## src/rtl/fetch_stage_pkg.sv

```systemverilog
// rtl/fetch_stage_pkg.sv - shared types and constants for the instruction fetch stage
package fetch_stage_pkg;

  localparam int INSN_WIDTH      = 32;
  localparam int WORD_ADDR_WIDTH = 30;

  typedef enum logic [1:0] {
    FS_REQ,
    FS_WAIT,
    FS_DROP
  } fetch_state_t;

  typedef struct packed {
    logic [WORD_ADDR_WIDTH-1:0] addr;
    logic [INSN_WIDTH-1:0]      insn;
  } fetch_entry_t;

endpackage

```

## src/rtl/fetch_buffer.sv

```systemverilog
// rtl/fetch_buffer.sv - small circular FIFO holding fetched {addr, insn} entries
module fetch_buffer #(
  parameter int WIDTH = 62,
  parameter int DEPTH = 2,
  localparam int PW = (DEPTH > 1) ? $clog2(DEPTH) : 1,
  localparam int CW = $clog2(DEPTH + 1)
) (
  input  logic             clk,
  input  logic             rst,
  input  logic             push,
  input  logic [WIDTH-1:0] push_data,
  input  logic             pop,
  input  logic             flush,
  output logic [CW-1:0]    count,
  output logic [WIDTH-1:0] head
);

  logic [WIDTH-1:0] mem [DEPTH];
  logic [PW-1:0]    rd_ptr;
  logic [PW-1:0]    wr_ptr;
  logic             do_push;
  logic             do_pop;

  function automatic logic [PW-1:0] ptr_inc(input logic [PW-1:0] p);
    return (p == PW'(DEPTH - 1)) ? '0 : p + PW'(1);
  endfunction

  // A full buffer still accepts a push when the head leaves in the same cycle.
  assign do_pop  = pop && (count != '0);
  assign do_push = push && ((count != CW'(DEPTH)) || do_pop);
  assign head    = mem[rd_ptr];

  always_ff @(posedge clk) begin
    if (!rst) begin
      rd_ptr <= '0;
      wr_ptr <= '0;
      count  <= '0;
      for (int i = 0; i < DEPTH; i++) mem[i] <= '0;
    end else if (flush) begin
      rd_ptr <= '0;
      wr_ptr <= '0;
      count  <= '0;
    end else begin
      if (do_push) begin
        mem[wr_ptr] <= push_data;
        wr_ptr      <= ptr_inc(wr_ptr);
      end
      if (do_pop) rd_ptr <= ptr_inc(rd_ptr);
      count <= count + CW'(do_push) - CW'(do_pop);
    end
  end

endmodule

```

## src/rtl/fetch_stage.sv

```systemverilog
// rtl/fetch_stage.sv - instruction fetch stage: PC, single-outstanding imem FSM, redirect flush
module fetch_stage
  import fetch_stage_pkg::*;
#(
  parameter int                    ADDR_WIDTH = 32,
  parameter logic [ADDR_WIDTH-1:0] RESET_ADDR = '0,
  parameter int                    BUF_DEPTH  = 2
) (
  input  logic                  clk,
  input  logic                  rst,
  input  logic                  redirect_valid,
  input  logic [ADDR_WIDTH-3:0] redirect_addr,
  output logic                  imem_req_valid,
  input  logic                  imem_req_ready,
  output logic [ADDR_WIDTH-3:0] imem_req_addr,
  input  logic                  imem_rsp_valid,
  input  logic [31:0]           imem_rsp_data,
  output logic                  insn_valid,
  output logic [ADDR_WIDTH-3:0] insn_addr,
  output logic [31:0]           insn,
  input  logic                  out_ready
);

  localparam int WA = ADDR_WIDTH - 2;
  localparam int EW = WA + INSN_WIDTH;
  localparam int CW = $clog2(BUF_DEPTH + 1);

  fetch_state_t  state;
  fetch_state_t  state_nxt;
  logic [WA-1:0] pc;
  logic [WA-1:0] req_addr;
  logic [CW-1:0] count;
  logic [EW-1:0] head;
  logic          room;
  logic          accept;
  logic          push;
  logic          pop;

  // Only REQ can hold an empty slot count, so the buffer count alone reserves the response slot.
  assign room          = count < CW'(BUF_DEPTH);
  assign accept        = imem_req_valid && imem_req_ready;
  assign imem_req_addr = pc;
  assign insn_valid    = (count != '0);
  assign pop           = insn_valid && out_ready;
  assign {insn_addr, insn} = head;

  always_comb begin
    state_nxt      = state;
    imem_req_valid = 1'b0;
    push           = 1'b0;
    case (state)
      FS_REQ: begin
        // Requests are suppressed during a redirect, so a killed accept never occurs here.
        imem_req_valid = rst && !redirect_valid && room;
        if (imem_req_valid && imem_req_ready) state_nxt = FS_WAIT;
      end
      FS_WAIT: begin
        if (imem_rsp_valid) begin
          push      = !redirect_valid;
          state_nxt = FS_REQ;
        end else if (redirect_valid) begin
          state_nxt = FS_DROP;
        end
      end
      FS_DROP: begin
        if (imem_rsp_valid) state_nxt = FS_REQ;
      end
      default: state_nxt = FS_REQ;
    endcase
  end

  always_ff @(posedge clk) begin
    if (!rst) begin
      state    <= FS_REQ;
      pc       <= RESET_ADDR[ADDR_WIDTH-1:2];
      req_addr <= '0;
    end else begin
      state <= state_nxt;
      if (redirect_valid) begin
        pc <= redirect_addr;
      end else if (accept) begin
        pc       <= pc + WA'(1);
        req_addr <= pc;
      end
    end
  end

  fetch_buffer #(
    .WIDTH (EW),
    .DEPTH (BUF_DEPTH)
  ) u_buffer (
    .clk       (clk),
    .rst       (rst),
    .push      (push),
    .push_data ({req_addr, imem_rsp_data}),
    .pop       (pop),
    .flush     (redirect_valid),
    .count     (count),
    .head      (head)
  );

endmodule

```

## config.mk

```make
export PLATFORM = asap7
export DESIGN_NAME = fetch_stage
export DESIGN_NICKNAME = d
export VERILOG_FILES = /design/src/rtl/fetch_stage_pkg.sv /design/src/rtl/fetch_buffer.sv /design/src/rtl/fetch_stage.sv
export SDC_FILE = /design/constraint.sdc
export NUM_CORES = 1
export LEC_CHECK = 0
export ABC_AREA = 0
export BUFFER_PORTS_ARGS = -buffer_cell BUFx4_ASAP7_75t_R
export CAP_MARGIN = 40
export CORE_ASPECT_RATIO = 1.2
export CORE_MARGIN = 0.75
export CORE_UTILIZATION = 62
export CORNER = TC
export DETAILED_ROUTE_END_ITERATION = 12
export PLACE_DENSITY = 0.95
export SETUP_SLACK_MARGIN = 50.0
export SYNTH_ARGS = -nofsm -noshare
export SYNTH_HDL_FRONTEND = slang
export SYNTH_SLANG_ARGS = --single-unit
```

## constraint.sdc

```tcl
# times in ps, capacitances in fF
create_clock -name clk -period 710 [get_ports clk]
set_clock_uncertainty 5 [all_clocks]
set_input_delay 213 -clock clk [delete_from_list [all_inputs] [get_ports clk]]
set_output_delay 213 -clock clk [all_outputs]
set_load 2 [all_outputs]
```

Word level (Yosys, flattened, before mapping)
Memories as Yosys holds them, arrays and structs flattened. A register that Yosys moved wholly into a read port is not among the register bits. Cells that the tools add are included.

Register bits after elaboration: 66. RAM bits: 124. Input port bits: 68. Memories: 1.

$add $sub $neg: 5. Magnitude comparators: 1. Equal/unequal tests: 6. Mux-type cells: 22. Bitwise gates (word level): 2. Reductions and logical operators: 16.

Memory list: u_buffer.mem (words 2, bits a word 62, rd ports 1, clocked after memory_dff 1, write ports 2, line fetch_buffer.sv:18) `logic [WIDTH-1:0] mem [DEPTH];`.

Operator list (count): $mux W62 (1); $reduce_or A62 Y1 (1); $mux W30 (2); $add A30 B1 Y30 const B (1); $mux W1 (14); $mux W2 (4); $logic_and A1 B1 Y1 (7); $ne A2 B2 Y1 const B (3); $pmux W2 S3 (1); $reduce_bool A2 Y1 (2); $ne A3 B3 Y1 const B (1); $reduce_and A3 Y1 (1); $add A1 B1 Y1 const B (2); $add A2 B1 Y2 (1); $eq A2 B1 Y1 const B (1); $eq A2 B2 Y1 const B (1); $logic_not A2 Y1 (1); $lt A2 B2 Y1 const B (1); $not A1 Y1 (2); $reduce_and A2 Y1 (1); $reduce_or A2 Y1 (1); $sub A2 B1 Y2 (1); $logic_not A1 Y1 (1); $logic_or A1 B1 Y1 (1).

Logic depth before layout (Yosys ltp)
Gate-level depths: netlist (run 1).

Depth in word-level cells: 11. Gate-level depth with buffers: 8.

Modules after synthesis
From an unflattened synthesis (run 1), not the netlist that was laid out.

Cells, all modules: 1262. Area, all modules: 145.698 µm².

By module, submodules not included: fetch_buffer (instances 1, cells each 844, area each 96.447 µm², sequential area each 37.616 µm²); fetch_stage (instances 1, cells each 418, area each 49.251 µm², sequential area each 18.079 µm²).

Worst setup path before layout (run 1)
No wires, ideal clock.

Kind: input port to output port. From: input redirect_valid. To: output imem_req_valid. Arrival time: 312.8 ps. Data required time: 492.0 ps. Slack: 179.2 ps. Cell stages on the path: 3. Buffers on the path: 0. Cells stage by stage: INVx1 > AND2x2 > AND4x1.

Longest elaborated chain between the ends: 4.

Ends and longest elaborated chain: start, declared (line fetch_stage.sv:11) `input logic redirect_valid,`; $logic_not A1 Y1 (line fetch_stage.sv:54) `imem_req_valid = rst && !redirect_valid && room;`; $logic_and A1 B1 Y1 (2 in a row) (line fetch_stage.sv:54); $mux W1 (line fetch_stage.sv:51) `case (state)`; end, declared (line fetch_stage.sv:13) `output logic imem_req_valid,`.

No other way between the ends.

Worst setup path after layout (run 1)
Ends and elaborated chain as after synthesis.

==> results of run 1 <==
==> worst max path at each step <==
stage / startpoint / to / cells after the start
CTS: redirect_valid / imem_req_valid / 5
global placement: redirect_valid / imem_req_valid / 5
floorplan: redirect_valid / imem_req_valid / 3
detailed placement: redirect_valid / imem_req_valid / 5
global route: flip-flop / insn_addr[3] / 4
finish: redirect_valid / imem_req_valid / 5
==> worst max-delay path, cell delays in order <==
cell and delay (ps):
BUFx4 48, INVx1 24, AND2x2 35, AND4x1 34
BUFx4 26
==> kinds of logic after synthesis <==
logic type / Yosys count / synth area share
compound gates: 310 / 0.272
simple gates: 267 / 0.190
buf+inv: 216 / 0.0936
flops: 191 / 0.439
xor+xnor: 4 / 0.00506
==> flip-flops by register name, summed over array words and instances, names as in the netlist, named ones only <==
register / flops
state: 2
u_buffer.wr_ptr: 1
u_buffer.mem: 124
u_buffer.rd_ptr: 1
imem_req_addr: 30
u_buffer.count: 2
req_addr: 30
==> stage by stage <==
stage | instance area, µm² | setup slack [ps] | util | hold slack (ps)
floorplan | 127 | 179 | - | 46.4
detailed placement | 143 | 113 | 0.712 | 47.9
global placement | 142 | 113 | 0.709 | 46.8
global route | 150 | 101 | 0.751 | 44.4
finish | 150 | 110 | 0.751 | 43.1
CTS | 150 | 111 | 0.751 | 43.5
==> layout by cell type, fill, tap and decap left out, drive strengths merged <==
| cell type | n |
|---|---|
| OR2 | 12 |
| AO32 | 17 |
| DFFHQN | 191 |
| NAND3 | 1 |
| AND5 | 1 |
| OAI21 | 33 |
| OR4 | 17 |
| OAI22 | 30 |
| AND3 | 49 |
| CKINVDC | 7 |
| AND4 | 8 |
| AO21 | 63 |
| OA211 | 32 |
| NAND2 | 101 |
| XNOR2 | 4 |
| OR5 | 4 |
| OR3 | 44 |
| INV | 142 |
| AND2 | 11 |
| AOI22 | 1 |
| AO221 | 1 |
| NOR2 | 16 |
| AOI21 | 9 |
| OA21 | 88 |
| NOR3 | 3 |
| BUF | 196 |
| AO22 | 36 |
==> area by class of cell <==
cell class	count	area share
Clock buffer	21	0.0340
Clock inverter	11	0.0181
Inverter	138	0.0401
Multi-Input combinational cell	581	0.394
Sequential cell	191	0.370
Tap cell	114	0.0221
Timing Repair Buffer	175	0.121
==> routing by layer <==
metal | share of wire | routed length (µm) | global-route usage
M2 | 0.35 | 869 | 0.282
M3 | 0.51 | 1280 | 0.259
M7 | 0 | 0 | 0
M6 | 0 | 0 | 0
M4 | 0.12 | 299 | 0.0307
M5 | 0.027 | 67 | 0.0287
==> report_power, final <==
group	internal, µW	switching, µW	total (µW)
combinational	31.8	27.9	59.7
clock	167	135	302
sequential	327	9.28	336
==> results_dict.tcl, run 1 <==
set metrics [dict create \
    finalCriticalPeriod_ps 600 \
    ir_worst_vdd_mv 2.04 \
    rows 57 \
    grt_pass1_wl_mm 4.08 \
    syn_inst 988 \
    drv_cap 0 \
    tns_ps 0 \
    numCtsBuffers 17 \
    synth_nets 1056 \
    critPathMaxFanout 39 \
    synth-main-ff-cell "DFFHQNx1" \
    finalNetCount 1172 \
    tightest_slew_ps 204 \
    wirelength_mm 2.51 \
    synth_top_cell_area_share 0.439 \
    yosysUniqueCellTypes 27 \
    hold_violations 0 \
    synth_area_per_cell_um2 0.128 \
    regToRegSetupSlack_ps 344 \
    post_drt_wl_per_cell_um 2.04 \
    core_um2 200 \
    synth.area.top_cells "DFFHQNx1 (44%), OA21x2 (7.1%), NAND2x1 (7.0%)" \
    fillers 895 \
    clockBufferDepth 2 \
    cp-start-kind "input port" \
    finalSetupViolCount 0 \
    dr.pass1.iters 4 \
    dpl.cell_count 1199 \
    ys_async_sr_fraction 0 \
    drive_gt1_frac 0.319 \
    gp_congestion 0.557 \
    postCtsSetupBuffers 0 \
    grt_start_max_net_pins 63 \
    die_area_um2 250 \
    fmax_ghz 1.67 \
    antenna_cells 0 \
    dp_hpwl_mm 1.69 \
    synth.cell_area_um2 127 \
    power.density_nw_per_um2 4640 \
    root_buffer "BUFx4" \
    hold_start "req_addr[29]" \
    yosysSeqAreaShare 0.439 \
    io_buffers 161 \
    synth_seq_cells 191 \
    rr_worst_depth 6 \
    num_io_pins 162 \
    first_iter_violations 326 \
    fp.dieW_um 14.6 \
    seqCellArea_um2 55.7 \
    yosysMostFrequentCell "DFFHQNx1" \
    synthToLayoutAreaGrowth_pct 18.6 \
    outcome "complete, no violations" \
    ctsResizeCount 0 \
    yosysTopAreaCell "DFFHQNx1" \
    cts_sinks 191 \
    rsz0062_at_grt "no" \
    overflow 0 \
    hold_depth 1 \
    yosys-top-cells-count "DFFHQNx1 (191), INVx1 (138), NAND2x1 (101), OA21x2 (88), BUFx2 (76)" \
    start_util 0.633 \
    synth_warnings 1 \
    min_path_type "reg2reg" \
    leakagePower_uw 0.150 \
    final_cells 1231 \
    maxSlewViolCount 0 \
    cts_tree "done" \
    clk_pin_slew_ps 19 \
    end_kind "output port" \
    rr_endpoint "imem_req_addr[19]" \
    drc 0 \
    cts_hold_buf 0 \
    htreeDepth 4 \
    required_ps 492 \
    grt_pass1_vias 8540 \
    grt_usage 0.124 \
    critPathKind "in2out" \
    fin_crit_sh 0.846 \
    power_uw 698 \
    multiInputGateArea_um2 59.3 \
    arrival_ps 382 \
    clkLatencyLatePin_ps 86 \
    r2r_start "u_buffer.count[1]" \
    die_y_um 17.2 \
    slew_headroom 0.363 \
    via_count 9220 \
    drt-vias-per-instance 7.49 \
    min_to "u_buffer.mem[0][61]" \
    ant_nets 0 \
]
Power figures use the tool's default switching activity.
==> run 2: changes to the inputs <==
Settings changed: CORE_UTILIZATION 62 to 57, PLACE_DENSITY 0.95 to 0.93.
Clock period 710 ps to 590 ps, I/O delays scaled along.
==> run 2 against run 1 <==
  * Power grew 15%
  * Clock power grew 8.6%
  * Worst setup slack worse by 31 ps
  * Combinational power grew 20%
  * First-iteration DRC count is 10% lower
  * Critical path depth is 1 lower
  * Core utilization decreased by 7.3 points
  * Sequential share of layout area rose by 0.24 points
  * Largest cell class unchanged
==> results_dict.tcl, run 2 (synthesis results as in run 1) <==
set metrics [dict create \
    grt_start_max_net_pins 63 \
    dr_wl_m3_mm 1.24 \
    dr.pass1.iters 4 \
    cts_hold_buf 0 \
    io_buffers 161 \
    leakagePower_uw 0.150 \
    finalCriticalPeriod_ps 511 \
    cp_slowest_cell "DFFHQNx3" \
    clockBufferDepth 2 \
    arrival_ps 329 \
    grt_pass1_wl_mm 4.04 \
    overflow 0 \
    drive_gt1_frac 0.323 \
    antenna_cells 0 \
    pwr-share-seq 0.503 \
    numCtsBuffers 17 \
    finalNetCount 1179 \
    fp.dieW_um 15.1 \
    tightest_slew_ps 137 \
    core_um2 220 \
    layout.cells.most_common "DFFHQNx1" \
    seqCellArea_um2 55.7 \
    critPathMaxFanout 30 \
    drc 0 \
    required_ps 408 \
    slowest_delay_ps 99 \
    via_count 9173 \
    hold_violations 0 \
    critPathKind "reg2out" \
    die_y_um 17.8 \
    mostFrequentLayoutCells "DFFHQNx1 (190), BUFx4 (162), INVx1 (138)" \
    placed_area_um2 143 \
    dpl.cell_count 1210 \
    first_iter_violations 293 \
    rsz0062_at_grt "no" \
    fillers 1058 \
    cts_sinks 191 \
    post_drt_wl_per_cell_um 2.01 \
    min_path_type "reg2reg" \
    finalSetupViolCount 0 \
    intPower_uw 601 \
    tns_ps 0 \
    switching_share 0.252 \
    outcome "complete, no violations" \
    max_flop_register "u_buffer.mem" \
    gp_congestion 0.534 \
    p_comb_frac 0.089 \
    slew_headroom 0.572 \
    pwr-share-clk 0.408 \
    fin_crit_sh 0.867 \
    drv_cap 0 \
    design_area_um2 149 \
    ant_nets 0 \
    p_switching_uw 203 \
    cts_tree "done" \
    grt_usage 0.113 \
    grt_pass1_vias 8687 \
    wirelength_mm 2.50 \
    root_buffer "BUFx4" \
    multiInputGateArea_um2 59.3 \
    drt-m2-wl_um 903 \
    start_util 0.575 \
    clk_pin_slew_ps 19 \
    rows 60 \
    maxSlewViolCount 0 \
    fmax_ghz 1.96 \
    ir_worst_vdd_mv 2.05 \
    dp_hpwl_mm 1.70 \
    cp-start-kind "flip-flop" \
    die_area_um2 270 \
    htreeDepth 4 \
    clkLatencyLatePin_ps 85 \
    synthToLayoutAreaGrowth_pct 17.8 \
    drt-vias-per-instance 7.37 \
    largest_register_ffs 124 \
    end_kind "output port" \
    num_io_pins 162 \
    wl_m4_um 278 \
    power.density_nw_per_um2 5380 \
    worstPathCellList "BUFx3, NAND2x1, OA21x2, BUFx4" \
    final_cells 1244 \
]
-- run 2: worst paths after layout --
check,from,cells after the start,slack (ps),end
setup / recovery,flip-flop,4,79,insn_addr[3]
hold / removal,req_addr[13],1,44,u_buffer.mem[0][45]
setup reg to reg,imem_req_addr[1],5,228,imem_req_addr[29]
hold reg to reg,req_addr[13],1,44,u_buffer.mem[0][45]
-- run 2: cell type report --
| class | count | area share |
|---|---|---|
| Clock inverter | 12 | 0.0120 |
| Inverter | 138 | 0.0404 |
| Sequential cell | 191 | 0.373 |
| Tap cell | 120 | 0.0234 |
| Multi-Input combinational cell | 581 | 0.397 |
| Timing Repair Buffer | 182 | 0.125 |
| Clock buffer | 20 | 0.0292 |
-- run 2: metrics by stage --
step | worst slack [ps] | utilization | total power (µW) | hold slack [ps]
after floorplan | 131 | - | 462 | 46.4
after global placement | 104 | 0.648 | 489 | 46.9
after detailed placement | 104 | 0.649 | 490 | 48.2
after CTS | 62.1 | 0.677 | 805 | 43.9
after global routing | 65.2 | 0.678 | 820 | 45.0
final | 78.7 | 0.678 | 804 | 44.4
-- run 2: per-layer routing --
| layer | vias to the layer above | share of wire | global-route usage |
|---|---|---|---|
| M1 | 3612 | - | - |
| M2 | 4854 | 0.36 | 0.260 |
| M3 | 615 | 0.50 | 0.231 |
| M4 | 92 | 0.11 | 0.0275 |
| M5 | 0 | 0.029 | 0.0333 |
| M6 | 0 | 0 | 0 |
| M7 | - | 0 | 0 |
-- run 2: critical path: cells and delay by family, from the launching register on --
| family | cells | cell delay (ps) |
|---|---|---|
| compound gates | 1 | 24 |
| flops | 1 | 99 |
| simple gates | 1 | 24 |
| buf+inv | 2 | 84 |
-- run 2: what timing repair did --
action                                  4_1_cts  5_1_grt
pin swaps                                     0        0
cloned                                        0        0
resized for setup                             0        0
setup buffers                                 1        1
endpoints found under the setup margin       15        5
-- run 2: power by group through the flow --
stage               Clock, µW  Combinational [µW]  Sequential, µW
floorplan                   0                45.8             417
global placement            0                70.4             418
detailed placement          0                71.3             419
CTS                       329                71.7             405
global route              340                74.9             404
finish                    328                71.7             404
